==> config.mk <==
export PLATFORM = asap7
export DESIGN_NAME = servo_pwm_decoder
export DESIGN_NICKNAME = d
export VERILOG_FILES = /design/src/rtl/servo_pkg.sv /design/src/rtl/pwm_in_sync.sv /design/src/rtl/servo_pwm_decoder.sv
export SDC_FILE = /design/constraint.sdc
export NUM_CORES = 1
export LEC_CHECK = 0
export BUFFER_PORTS_ARGS = -buffer_cell BUFx2_ASAP7_75t_R
export CAP_MARGIN = 20
export CORE_MARGIN = 1.2
export CORE_UTILIZATION = 62
export CORNER = BC
export DETAILED_ROUTE_END_ITERATION = 10
export PLACE_DENSITY = 0.89
export SLEW_MARGIN = 20
export SYNTH_ARGS = -nofsm -noshare
export SYNTH_HDL_FRONTEND = slang
export SYNTH_HIERARCHICAL = 1
export SYNTH_MINIMUM_KEEP_SIZE = 0
export SYNTH_SLANG_ARGS = --single-unit
export TNS_END_PERCENT = 1
==> constraint.sdc <==
# times in ps, capacitances in fF
create_clock -name clk -period 329 [get_ports clk]
set_input_delay 65.8 -clock clk [delete_from_list [all_inputs] [get_ports clk]]
set_output_delay 65.8 -clock clk [all_outputs]
set_load 2 [all_outputs]
==> src/rtl/servo_pkg.sv <==
// Shared servo PWM constants and decoder state type.
// The generator imports the same mapping so both ends agree.
package servo_pkg;

  localparam int DC_MIN     = 25;
  localparam int DC_MAX     = 125;
  localparam int PULSE_MIN  = 25_000;
  localparam int PULSE_MAX  = 125_000;
  localparam int STEP       = 1_000;
  localparam int TOL        = 2_500;
  localparam int PERIOD_MAX = 1_200_000;

  typedef enum logic [1:0] {
    SYNC,
    WAIT_RISE,
    HIGH
  } state_t;

endpackage

==> src/rtl/pwm_in_sync.sv <==
// Two-flop synchronizer with registered rise/fall detection.
// primed marks when the synchronized level holds a real sample.
module pwm_in_sync (
  input  logic clk,
  input  logic rst,
  input  logic d,
  output logic level,
  output logic rise,
  output logic fall,
  output logic primed
);

  logic       meta;
  logic       prev;
  logic [1:0] fill;

  always_ff @(posedge clk or negedge rst) begin
    if (!rst) begin
      meta  <= 1'b0;
      level <= 1'b0;
      prev  <= 1'b0;
      rise  <= 1'b0;
      fall  <= 1'b0;
      fill  <= '0;
    end else begin
      meta  <= d;
      level <= meta;
      prev  <= level;
      rise  <= level & ~prev;
      fall  <= ~level & prev;
      fill  <= {fill[0], 1'b1};
    end
  end

  assign primed = fill[1];

endmodule

==> src/rtl/servo_pwm_decoder.sv <==
// Servo PWM pulse-width decoder: measures high time and maps it
// to the 25..125 duty code with counters only.
module servo_pwm_decoder #(
  parameter int PULSE_MIN  = servo_pkg::PULSE_MIN,
  parameter int PULSE_MAX  = servo_pkg::PULSE_MAX,
  parameter int STEP       = servo_pkg::STEP,
  parameter int TOL        = servo_pkg::TOL,
  parameter int PERIOD_MAX = servo_pkg::PERIOD_MAX
) (
  input  logic        clk,
  input  logic        rst,
  input  logic        enable,
  input  logic        pwm_in,
  output logic [6:0]  dc,
  output logic [19:0] pulse_width,
  output logic        valid,
  output logic        error,
  output logic        timeout,
  output logic        locked
);

  import servo_pkg::*;

  localparam int WW = 20;
  localparam int SW = (STEP > 1) ? $clog2(STEP) : 1;
  localparam int PW = $clog2(PERIOD_MAX + 1);

  localparam logic [WW-1:0] W_SAT  = '1;
  localparam logic [WW-1:0] W_MIN  = WW'(PULSE_MIN);
  localparam logic [WW-1:0] W_LO   = WW'(PULSE_MIN - TOL);
  localparam logic [WW-1:0] W_HI   = WW'(PULSE_MAX + TOL);
  localparam logic [SW-1:0] S_LAST = SW'(STEP - 1);
  localparam logic [6:0]    U_MAX  = 7'(DC_MAX - DC_MIN);
  localparam logic [6:0]    DC_RST = 7'(DC_MIN);
  localparam logic [PW-1:0] P_MAX  = PW'(PERIOD_MAX);

  logic level, rise, fall, primed;

  state_t        state, state_nx;
  logic [WW-1:0] width, width_nx, w_inc;
  logic [SW-1:0] step, step_nx, s_inc;
  logic [6:0]    units, units_nx, u_inc;
  logic [PW-1:0] period, period_nx, p_inc;
  logic [1:0]    lock_cnt, lock_nx;
  logic          timeout_nx, valid_nx, error_nx;
  logic [6:0]    dc_nx;
  logic [WW-1:0] pw_nx;

  pwm_in_sync u_sync (
    .clk    (clk),
    .rst    (rst),
    .d      (pwm_in),
    .level  (level),
    .rise   (rise),
    .fall   (fall),
    .primed (primed)
  );

  always_comb begin
    state_nx   = state;
    width_nx   = width;
    step_nx    = step;
    units_nx   = units;
    lock_nx    = lock_cnt;
    timeout_nx = timeout;
    valid_nx   = 1'b0;
    error_nx   = 1'b0;
    dc_nx      = dc;
    pw_nx      = pulse_width;

    w_inc = (width == W_SAT) ? width : width + 1'b1;
    s_inc = step;
    u_inc = units;
    // step tracks (width - PULSE_MIN) mod STEP once past PULSE_MIN
    if (width >= W_MIN) begin
      if (step == S_LAST) begin
        s_inc = '0;
        if (units != U_MAX) u_inc = units + 7'd1;
      end else begin
        s_inc = step + 1'b1;
      end
    end

    p_inc     = (period == P_MAX) ? period : period + 1'b1;
    period_nx = rise ? '0 : p_inc;
    if (rise) timeout_nx = 1'b0;

    unique case (state)
      SYNC: begin
        if (primed && !level) state_nx = WAIT_RISE;
      end
      WAIT_RISE: begin
        if (rise) begin
          state_nx = HIGH;
          width_nx = '0;
          step_nx  = '0;
          units_nx = '0;
        end
      end
      HIGH: begin
        width_nx = w_inc;
        step_nx  = s_inc;
        units_nx = u_inc;
        if (fall) begin
          state_nx = WAIT_RISE;
          if (w_inc >= W_LO && w_inc <= W_HI) begin
            valid_nx = 1'b1;
            dc_nx    = DC_RST + u_inc;
            pw_nx    = w_inc;
            if (lock_cnt != 2'd2) lock_nx = lock_cnt + 2'd1;
          end else begin
            error_nx = 1'b1;
            lock_nx  = '0;
          end
        end
      end
      default: state_nx = SYNC;
    endcase

    // fires once, on the cycle the period counter reaches its limit
    if (!rise && p_inc == P_MAX && period != P_MAX) begin
      timeout_nx = 1'b1;
      lock_nx    = '0;
      state_nx   = SYNC;
    end

    if (!enable) begin
      state_nx   = SYNC;
      width_nx   = '0;
      step_nx    = '0;
      units_nx   = '0;
      period_nx  = '0;
      lock_nx    = '0;
      timeout_nx = 1'b0;
      valid_nx   = 1'b0;
      error_nx   = 1'b0;
      dc_nx      = dc;
      pw_nx      = pulse_width;
    end
  end

  always_ff @(posedge clk or negedge rst) begin
    if (!rst) begin
      state       <= SYNC;
      width       <= '0;
      step        <= '0;
      units       <= '0;
      period      <= '0;
      lock_cnt    <= '0;
      timeout     <= 1'b0;
      valid       <= 1'b0;
      error       <= 1'b0;
      dc          <= DC_RST;
      pulse_width <= '0;
    end else begin
      state       <= state_nx;
      width       <= width_nx;
      step        <= step_nx;
      units       <= units_nx;
      period      <= period_nx;
      lock_cnt    <= lock_nx;
      timeout     <= timeout_nx;
      valid       <= valid_nx;
      error       <= error_nx;
      dc          <= dc_nx;
      pulse_width <= pw_nx;
    end
  end

  assign locked = (lock_cnt == 2'd2);

endmodule

==> results of run 1 <==
sequential cells by signal, indices dropped and copies added (netlist names):
register      cells
u_sync/fall       1
u_sync/meta       1
state             2
period           21
dc                7
timeout           1
pulse_width      20
units             7
u_sync/fill       2
step             10
u_sync/prev       1
valid             1
u_sync/level      1
error             1
width            20
u_sync/rise       1
lock_cnt          2
worst paths after layout:
path                                start               to  slack [ps]
max                              width[2]      lock_cnt[1]           7
min                                pwm_in      u_sync/meta          13
max reg2reg                      width[2]      lock_cnt[1]           7
min reg2reg                u_sync/fill[0]   u_sync/fill[1]          32
max in group asynchronous             rst        period[0]         230
min in group asynchronous             rst  pulse_width[16]          26
worst max-delay path, stage by stage (launching register included):
cell and delay, ps:
DFFASRHQNx1 46, BUFx3 20, OR5x1 38, OR3x1 32
AO22x1 28, AND2x2 20, OA211x2 27, AO21x1 23
BUFx4f 27, OA211x2 36, OA21x2 17
stage by stage:
stage / instances / util, %
after floorplan: 679 / -
after global placement: 801 / 71.2
after detailed placement: 801 / 71.2
after CTS: 817 / 72.7
after global routing: 817 / 72.8
final: 817 / 72.8
power groups by stage:
| stage | combinational (mW) | clock [mW] | sequential (mW) |
|---|---|---|---|
| after floorplan | 0.0440 | 0 | 0.307 |
| after global placement | 0.0575 | 0 | 0.307 |
| after detailed placement | 0.0583 | 0 | 0.308 |
| after CTS | 0.0584 | 0.294 | 0.298 |
| after global routing | 0.0624 | 0.306 | 0.299 |
| final | 0.0593 | 0.292 | 0.298 |
per-layer routing:
layer / vias to the layer above / GRT usage, %
M1: 2209 / -
M2: 3297 / 24.3
M3: 436 / 21.2
M4: 35 / 2.09
M5: 0 / 2.26
M6: 0 / 0
M7: - / 0
cell type report:
cell class	instances	area [um^2]	share of cell area, %
multi-input combinational	371	39.6	41.6
sequential	99	37.5	39.4
timing repair buffer	72	6.07	6.36
tie	100	4.37	4.59
inverter	75	3.34	3.50
tap	84	2.45	2.57
clock buffer	14	1.81	1.90
clock inverter	2	0.175	0.183
synthesized netlist by cell type, types with 5 or more instances:
cell type,number
DFFASRHQNx1,99
AND2x2,20
BUFx2,21
INVx1,73
AOI22x1,5
NAND2x1,21
OAI22x1,17
OA21x2,14
BUFx3,8
NOR2x1,20
AOI21x1,25
AND4x1,10
XNOR2x2,14
OR4x1,19
OR5x1,12
OR2x2,18
AND3x1,47
OAI21x1,26
OR3x1,28
OA211x2,7
AO21x1,38
what timing repair did:
action / 4_1_cts / 5_1_grt
setup endpoints to repair: 0 / 2
endpoints found under the hold margin: 0 / 0
resized for setup: 0 / 2
cell families (layout without fill, tap and decap cells):
family,after synthesis,count (layout),share of synthesized area (%)
XOR/XNOR,18,18,3.46
buffers and inverters,109,163,7.51
AO/OA/AOI/OAI,147,147,20.5
flip-flops,99,99,44.9
AND/OR/NAND/NOR,206,206,23.5
other,2,100,0.105
==> flow_metrics.py, run 1 <==
metrics = {
    "finish": {
        "n_antenna_cell": 0,
        "drive_above_1_share_pct": 24.0,
        "synthToLayoutAreaGrowth_pct": 14.2,
        "final_nets": 732,
        "final_common_cell": "TIEHIx1",
        "most-common-layout-cells": "TIEHIx1 (100), DFFASRHQNx1 (99), INVx1 (73)",
        "fin_area_um2": 95.4,
        "fillCellCount": 606,
    },
    "clock_tree": {
        "cts_sinks": 99,
        "cts_buffers": 9,
        "cts_root_buf": "BUFx4",
        "cts_max_level": 3,
        "hold_buffers": 0,
        "clkSlewWorstSetupHoldPaths_ps": 21,
        "cts_tree": "done",
        "clk_path_buf_depth": 2,
        "cts_setup_buffers": 0,
        "insertion_delay_ps": 49,
    },
    "worst_hold_path": {
        "min_path_type": "in2reg",
        "hold_depth": 1,
    },
    "placement": {
        "port_buffers": 34,
        "dpl.hpwl_um": 1200,
        "place.gp.congestion": 0.621,
        "placed_area_um2": 93.3,
        "dp_worst_setup_slack_ps": 8.14,
    },
    "global_routing": {
        "grt.overflow.total": 0,
        "grt_pass1_wl_um": 2640,
        "grt_pass1_vias": 5447,
        "grt_start_max_net_pins": 51,
        "track_usage_pct": 10.2,
    },
    "pwr": {
        "pwr-share-seq_pct": 45.9,
        "pwr-share-clk_pct": 44.9,
        "worst_ir_drop_vdd_mv": 3.47,
        "power_mw": 0.649,
        "p_sw_mw": 0.200,
        "internal-power_mw": 0.449,
        "switching_share_pct": 30.9,
        "combPwrFrac_pct": 9.1,
        "p_leak_nw": 52.2,
        "p_per_area_nw_per_um2": 6810,
    },
    "critical_path": {
        "crit_type": "reg2reg",
        "worstPathRequired_ps": 375,
        "reg2regPathDepth": 10,
        "path_max_fanout": 27,
        "startpoint_type": "flip-flop",
        "critPathArrivalTime_ps": 368,
        "setup.worst_path.end_class": "flip-flop",
    },
    "drt": {
        "drcViolationCount": 0,
        "ant_nets": 0,
        "viasPerCell": 7.32,
        "dr_wl_m3_um": 820,
        "wl_um": 1580,
        "vias": 5977,
        "wl_per_cell_um": 1.93,
        "dr.pass1.iters": 4,
        "wl_m2_um": 531,
        "wl_m4_um": 203,
        "drtIter0Drc": 147,
        "highest_layer": "M5",
    },
    "synth": {
        "ys_warn_count": 33,
        "synth-async-reset-ratio_pct": 100,
        "synthFlopType": "DFFASRHQNx1",
        "postSynthAreaPerCell_um2": 0.144,
        "synthCells": 581,
        "synth_area_leaders": "DFFASRHQNx1 (45%), AND3x1 (4.9%), AO21x1 (4.0%)",
        "ys_ff_latch": 99,
        "synth_top_area_cell": "DFFASRHQNx1",
        "synth.top_cell.area_share_pct": 44.9,
        "yosysUniqueCellTypes": 40,
        "synthesis.area_um2": 83.5,
        "yosysSeqAreaShare_pct": 44.9,
    },
    "sta": {
        "fin_skew_ps": 3.37,
        "worst_pin_slew_ps": 111,
        "setup_viol": 0,
        "holdWs_ps": 13.4,
        "timing.setup.tns_ps": 0,
        "slew_viol_final": 0,
        "final_hold_viol_count": 0,
        "min_period_ps": 322,
        "rsz0062_at_grt": "false",
        "slew_headroom_pct": 65.3,
        "worst_slack_ps": 7.23,
        "fmax_mhz": 3110,
        "finalCritPeriodShare_pct": 97.8,
    },
    "floorplanning": {
        "io_pins": 35,
        "start_util_pct": 63.7,
        "die_y_um": 14.0,
        "die_area_um2": 196,
        "core.rowCount": 42,
        "core_area_um2": 131,
        "die_w_um": 14.0,
    },
    "run": {
        "drv_cap": 0,
    },
    "run_status": {
        "outcome": "finished, final reports clean",
    },
}
Note: power is estimated with default switching activity, not from simulation.
==> run 2: changes to the inputs <==
--- a/config.mk
+++ b/config.mk
@@ -7,6 +7,7 @@
 export LEC_CHECK = 0
 export BUFFER_PORTS_ARGS = -buffer_cell BUFx2_ASAP7_75t_R
 export CAP_MARGIN = 20
+export CORE_ASPECT_RATIO = 1.4
 export CORE_MARGIN = 1.2
 export CORE_UTILIZATION = 62
 export CORNER = BC
==> flow_metrics.py, run 2 (synthesized netlist as in run 1, its figures left out) <==
metrics = {
    "finish": {
        "drive_above_1_share_pct": 24.5,
        "fin_area_um2": 96.6,
        "final_nets": 738,
        "synthToLayoutAreaGrowth_pct": 15.7,
        "most-common-layout-cells": "TIEHIx1 (100), DFFASRHQNx1 (99), INVx1 (73)",
        "final_common_cell": "TIEHIx1",
        "multiInputGateArea_um2": 39.6,
        "fillCellCount": 630,
        "reg_top3": "period (21), pulse_width (20), width (20)",
        "final_core_util_pct": 73.6,
        "n_antenna_cell": 0,
        "largest_register_ffs": 21,
        "seq_area_um2": 37.5,
        "top_register": "period",
    },
    "sta": {
        "fmax_mhz": 3050,
        "holdWs_ps": 9.91,
        "setup_viol": 0,
        "slew_headroom_pct": 58.3,
        "slew_viol_final": 0,
        "fin_skew_ps": 5.09,
        "rsz0062_at_grt": "true",
        "worst_pin_slew_ps": 134,
        "finalCritPeriodShare_pct": 99.7,
        "final_hold_viol_count": 0,
        "worst_slack_ps": 1.10,
        "min_period_ps": 328,
    },
    "global_routing": {
        "grt.overflow.total": 0,
        "grt_start_max_net_pins": 47,
        "track_usage_pct": 10.2,
        "grt_pass1_wl_um": 2700,
        "grt_pass1_vias": 5690,
    },
    "placement": {
        "dp_worst_setup_slack_ps": 8.55,
        "placed_area_um2": 93.9,
        "dpl.hpwl_um": 1250,
        "port_buffers": 34,
        "place.gp.congestion": 0.589,
    },
    "critical_path": {
        "setup.worst_path.end_class": "flip-flop",
        "worstPathRequired_ps": 377,
        "critPathArrivalTime_ps": 376,
        "crit_top_cell": "OA211x2",
        "cp_num_buf_inv": 2,
        "path_max_fanout": 13,
        "crit_family": "compound AO/OA/AOI/OAI gates",
        "crit_path_top_delay_cell": "DFFASRHQNx1",
        "crit_type": "reg2reg",
        "startpoint_type": "flip-flop",
        "crit_chain": "OR4x1 -> BUFx3 -> XOR2x2 -> AOI21x1 -> OA211x2 -> OA211x2 -> AO21x1 -> BUFx3 -> OA211x2 -> OA21x2",
        "max_stage_delay_ps": 52,
    },
    "drt": {
        "wl_um": 1630,
        "drcViolationCount": 0,
        "vias": 6094,
        "ant_nets": 0,
        "drtIter0Drc": 185,
        "wl_per_cell_um": 1.94,
        "dr.pass1.iters": 4,
        "viasPerCell": 7.26,
    },
    "floorplanning": {
        "start_util_pct": 63.6,
        "die_w_um": 12.2,
        "die_area_um2": 197,
        "core.rowCount": 50,
        "core_area_um2": 131,
        "die_y_um": 16.1,
        "io_pins": 35,
    },
    "clock_tree": {
        "cts_tree": "done",
        "cts_buffers": 9,
        "cts_root_buf": "BUFx4",
        "clk_path_buf_depth": 2,
        "clkSlewWorstSetupHoldPaths_ps": 26,
        "cts_max_level": 3,
        "cts_sinks": 99,
        "hold_buffers": 0,
        "insertion_delay_ps": 52,
    },
    "run_status": {
        "outcome": "finished, final reports clean",
    },
    "pwr": {
        "p_per_area_nw_per_um2": 6560,
        "power_mw": 0.633,
        "worst_ir_drop_vdd_mv": 3.86,
        "p_leak_nw": 52.5,
    },
    "run": {
        "drv_cap": 0,
    },
    "worst_hold_path": {
        "min_path_type": "in2reg",
    },
}
[run 2: cell types whose count changed in the layout (fill, tap and decap cells not counted), sizes merged]
cell     before  now
CKINVDC       0    3
BUF          86   88
INV          77   78
[run 2: cell type report]
type                       instances  share of cell area [%]
clock buffer                      10                    1.19
sequential                        99                    38.9
inverter                          75                    3.46
tap                              100                    3.02
timing repair buffer              78                    6.61
multi-input combinational        371                    41.0
tie                              100                    4.53
clock inverter                     6                    1.33
[run 2: worst register-to-register path: cells and delay by family, from the launching register on]
family | cells | stage delay (ps)
simple gates | 1 | 40
compound gates | 6 | 148
flops | 1 | 52
buf+inv | 2 | 55
xor+xnor | 1 | 30
[run 2: repair_timing]
action / CTS / global route
endpoints found under the setup margin: 0 / 20
resized for setup: 0 / 2
setup buffers: 0 / 2
[run 2: path summary, 6_finish.rpt]
check | start | end | slack (ps) | cells past startpoint
min in group asynchronous | rst | pulse_width[16] | 19 | 1
max in group asynchronous | rst | period[3] | 232 | 2
max | width[0] | lock_cnt[1] | 1 | 10
max reg2reg | width[0] | lock_cnt[1] | 1 | 10
min reg2reg | u_sync/meta | u_sync/level | 32 | 1
min | pwm_in | u_sync/meta | 10 | 1
[run 2: metrics by stage]
stage / cells / TNS, ps
floorplan: 679 / 0
CTS: 837 / 0
finish: 839 / 0
detailed placement: 821 / 0
global placement: 821 / 0
global route: 839 / -4.58
[run 2: per-layer routing]
layer	GRT usage [%]	wire length (um)
M7	0	0
M6	0	0
M5	2.42	46
M4	2.20	159
M3	23.7	933
M2	20.8	490
[run 2: where the power goes]
group	internal [mW]	switching, mW	leakage [nW]	total [mW]
Combinational	0.0175	0.0422	40.5	0.0597
Clock	0.103	0.172	1.43	0.276
Sequential	0.290	0.00823	10.6	0.298
Total	0.410	0.223	52.5	0.633
==> run 3: changes to the inputs <==
--- a/config.mk
+++ b/config.mk
@@ -5,14 +5,14 @@
 export SDC_FILE = /design/constraint.sdc
 export NUM_CORES = 1
 export LEC_CHECK = 0
-export BUFFER_PORTS_ARGS = -buffer_cell BUFx2_ASAP7_75t_R
 export CAP_MARGIN = 20
 export CORE_ASPECT_RATIO = 1.4
 export CORE_MARGIN = 1.2
-export CORE_UTILIZATION = 62
+export CORE_UTILIZATION = 64
 export CORNER = BC
 export DETAILED_ROUTE_END_ITERATION = 10
-export PLACE_DENSITY = 0.89
+export DONT_BUFFER_PORTS = 1
+export PLACE_DENSITY = 0.88
 export SLEW_MARGIN = 20
 export SYNTH_ARGS = -nofsm -noshare
 export SYNTH_HDL_FRONTEND = slang
==> flow_metrics.py, run 3 (synthesized netlist as in run 1, its figures left out) <==
metrics = {
    "finish": {
        "largest_register_ffs": 21,
        "reg_top3": "period (21), pulse_width (20), width (20)",
        "n_antenna_cell": 0,
        "synthToLayoutAreaGrowth_pct": 13.1,
        "final_nets": 705,
        "drive_above_1_share_pct": 21.4,
        "most-common-layout-cells": "TIEHIx1 (100), DFFASRHQNx1 (99), INVx1 (73)",
        "top_register": "period",
        "fillCellCount": 565,
        "final_common_cell": "TIEHIx1",
    },
    "drt": {
        "viasPerCell": 7.46,
        "drtIter0Drc": 186,
        "ant_nets": 0,
        "wl_per_cell_um": 2.06,
        "drcViolationCount": 0,
        "wl_um": 1660,
        "dr.pass1.iters": 4,
        "wl_m2_um": 489,
        "dr_wl_m3_um": 951,
        "wl_m4_um": 158,
        "vias": 5999,
    },
    "critical_path": {
        "critPathArrivalTime_ps": 362,
        "setup.worst_path.end_class": "flip-flop",
        "crit_type": "reg2reg",
        "startpoint_type": "flip-flop",
        "worstPathRequired_ps": 367,
        "path_max_fanout": 24,
    },
    "sta": {
        "setup_viol": 0,
        "fin_skew_ps": 6.54,
        "worst_pin_slew_ps": 128,
        "final_hold_viol_count": 0,
        "slew_viol_final": 0,
        "min_period_ps": 324,
        "slew_headroom_pct": 60.1,
        "finalCritPeriodShare_pct": 98.6,
        "worst_slack_ps": 4.68,
        "fmax_mhz": 3080,
    },
    "floorplanning": {
        "core.rowCount": 49,
        "die_w_um": 12.1,
        "die_y_um": 15.9,
        "io_pins": 35,
        "die_area_um2": 192,
        "start_util_pct": 66.0,
        "core_area_um2": 126,
    },
    "clock_tree": {
        "cts_sinks": 99,
        "insertion_delay_ps": 53,
        "clkSlewWorstSetupHoldPaths_ps": 23,
        "cts_buffers": 9,
        "cts_root_buf": "BUFx4",
        "clk_path_buf_depth": 2,
        "cts_max_level": 3,
        "cts_tree": "done",
    },
    "global_routing": {
        "grt.overflow.total": 0,
        "grt_pass1_vias": 5480,
        "grt_start_max_net_pins": 58,
        "track_usage_pct": 10.4,
        "grt_pass1_wl_um": 2630,
    },
    "placement": {
        "dp_worst_setup_slack_ps": 2.51,
        "place.gp.congestion": 0.635,
        "port_buffers": 0,
        "dpl.hpwl_um": 1200,
    },
    "pwr": {
        "p_leak_nw": 49.6,
        "power_mw": 0.618,
        "p_per_area_nw_per_um2": 6540,
        "worst_ir_drop_vdd_mv": 4.63,
    },
    "worst_hold_path": {
        "min_path_type": "in2async",
    },
    "run": {
        "drv_cap": 0,
    },
    "run_status": {
        "outcome": "finished, final reports clean",
    },
}
[run 3: cell types whose count changed in the layout (fill, tap and decap cells not counted), sizes merged]
cell,previous run,this run
BUF,88,54
CKINVDC,3,4
[run 3: repair_timing]
| item | 4_1_cts | 5_1_grt |
|---|---|---|
| hold buffers | 4 | 0 |
| pin swaps | 0 | 0 |
| setup buffers | 1 | 5 |
| hold endpoints to repair | 37 | 0 |
| setup endpoints to repair | 2 | 21 |
| resized for setup | 0 | 5 |
[run 3: final timing paths]
path,startpoint,endpoint,slack (ps),cells past startpoint
max reg2reg,width[2],pulse_width[3],5,10
min in group clk,enable,state[1],8,1
min reg2reg,u_sync/fill[0],u_sync/fill[1],32,1
max in group asynchronous,rst,units[1],266,1
min,rst,width[2],0.3,0
max,width[2],pulse_width[3],5,10
[run 3: power by group]
group	total (mW)	internal (mW)	switching, mW
Combinational	0.0540	0.0172	0.0368
Sequential	0.298	0.290	0.00799
Clock	0.266	0.0871	0.179
Total	0.618	0.394	0.224
[run 3: cell type report]
type                    count  area, um^2  area share, %
well taps                  98        2.86           3.02
inverters                  75        3.34           3.53
clock inverters             7        1.65           1.74
flip-flops and latches     99        37.5           39.7
multi-input cells         371        39.8           42.1
clock buffers               9       0.919          0.972
repair buffers             45        3.99           4.23
tie cells                 100        4.37           4.63
[run 3: routing by layer]
metal	track usage [%]	vias to the layer above
M1	-	2154
M2	20.1	3311
M3	24.8	457
M4	2.10	73
M5	3.10	2
M6	0	2
M7	0	-
[run 3: worst max-delay path, stage by stage, from the launching register on]
cell	delay, ps
DFFASRHQNx1	51
OR4x1	40
BUFx3	25
NOR3x2	24
AO21x1	25
AND5x1	32
OR5x1	20
OA211x2	26
BUFx4f	25
AO21x1	18
OA21x2	16
[run 3: metrics by stage]
step	utilization (%)	instances	hold slack, ps	setup TNS (ps)	area, um^2
after detailed placement	71.8	778	31.9	0	90.8
after global placement	71.8	778	30.9	0	90.8
after CTS	74.2	799	0.437	0	93.8
after global routing	74.7	804	1.91	-1.65	94.5
final	74.7	804	0.282	0	94.5
after floorplan	-	679	30.8	0	87.8
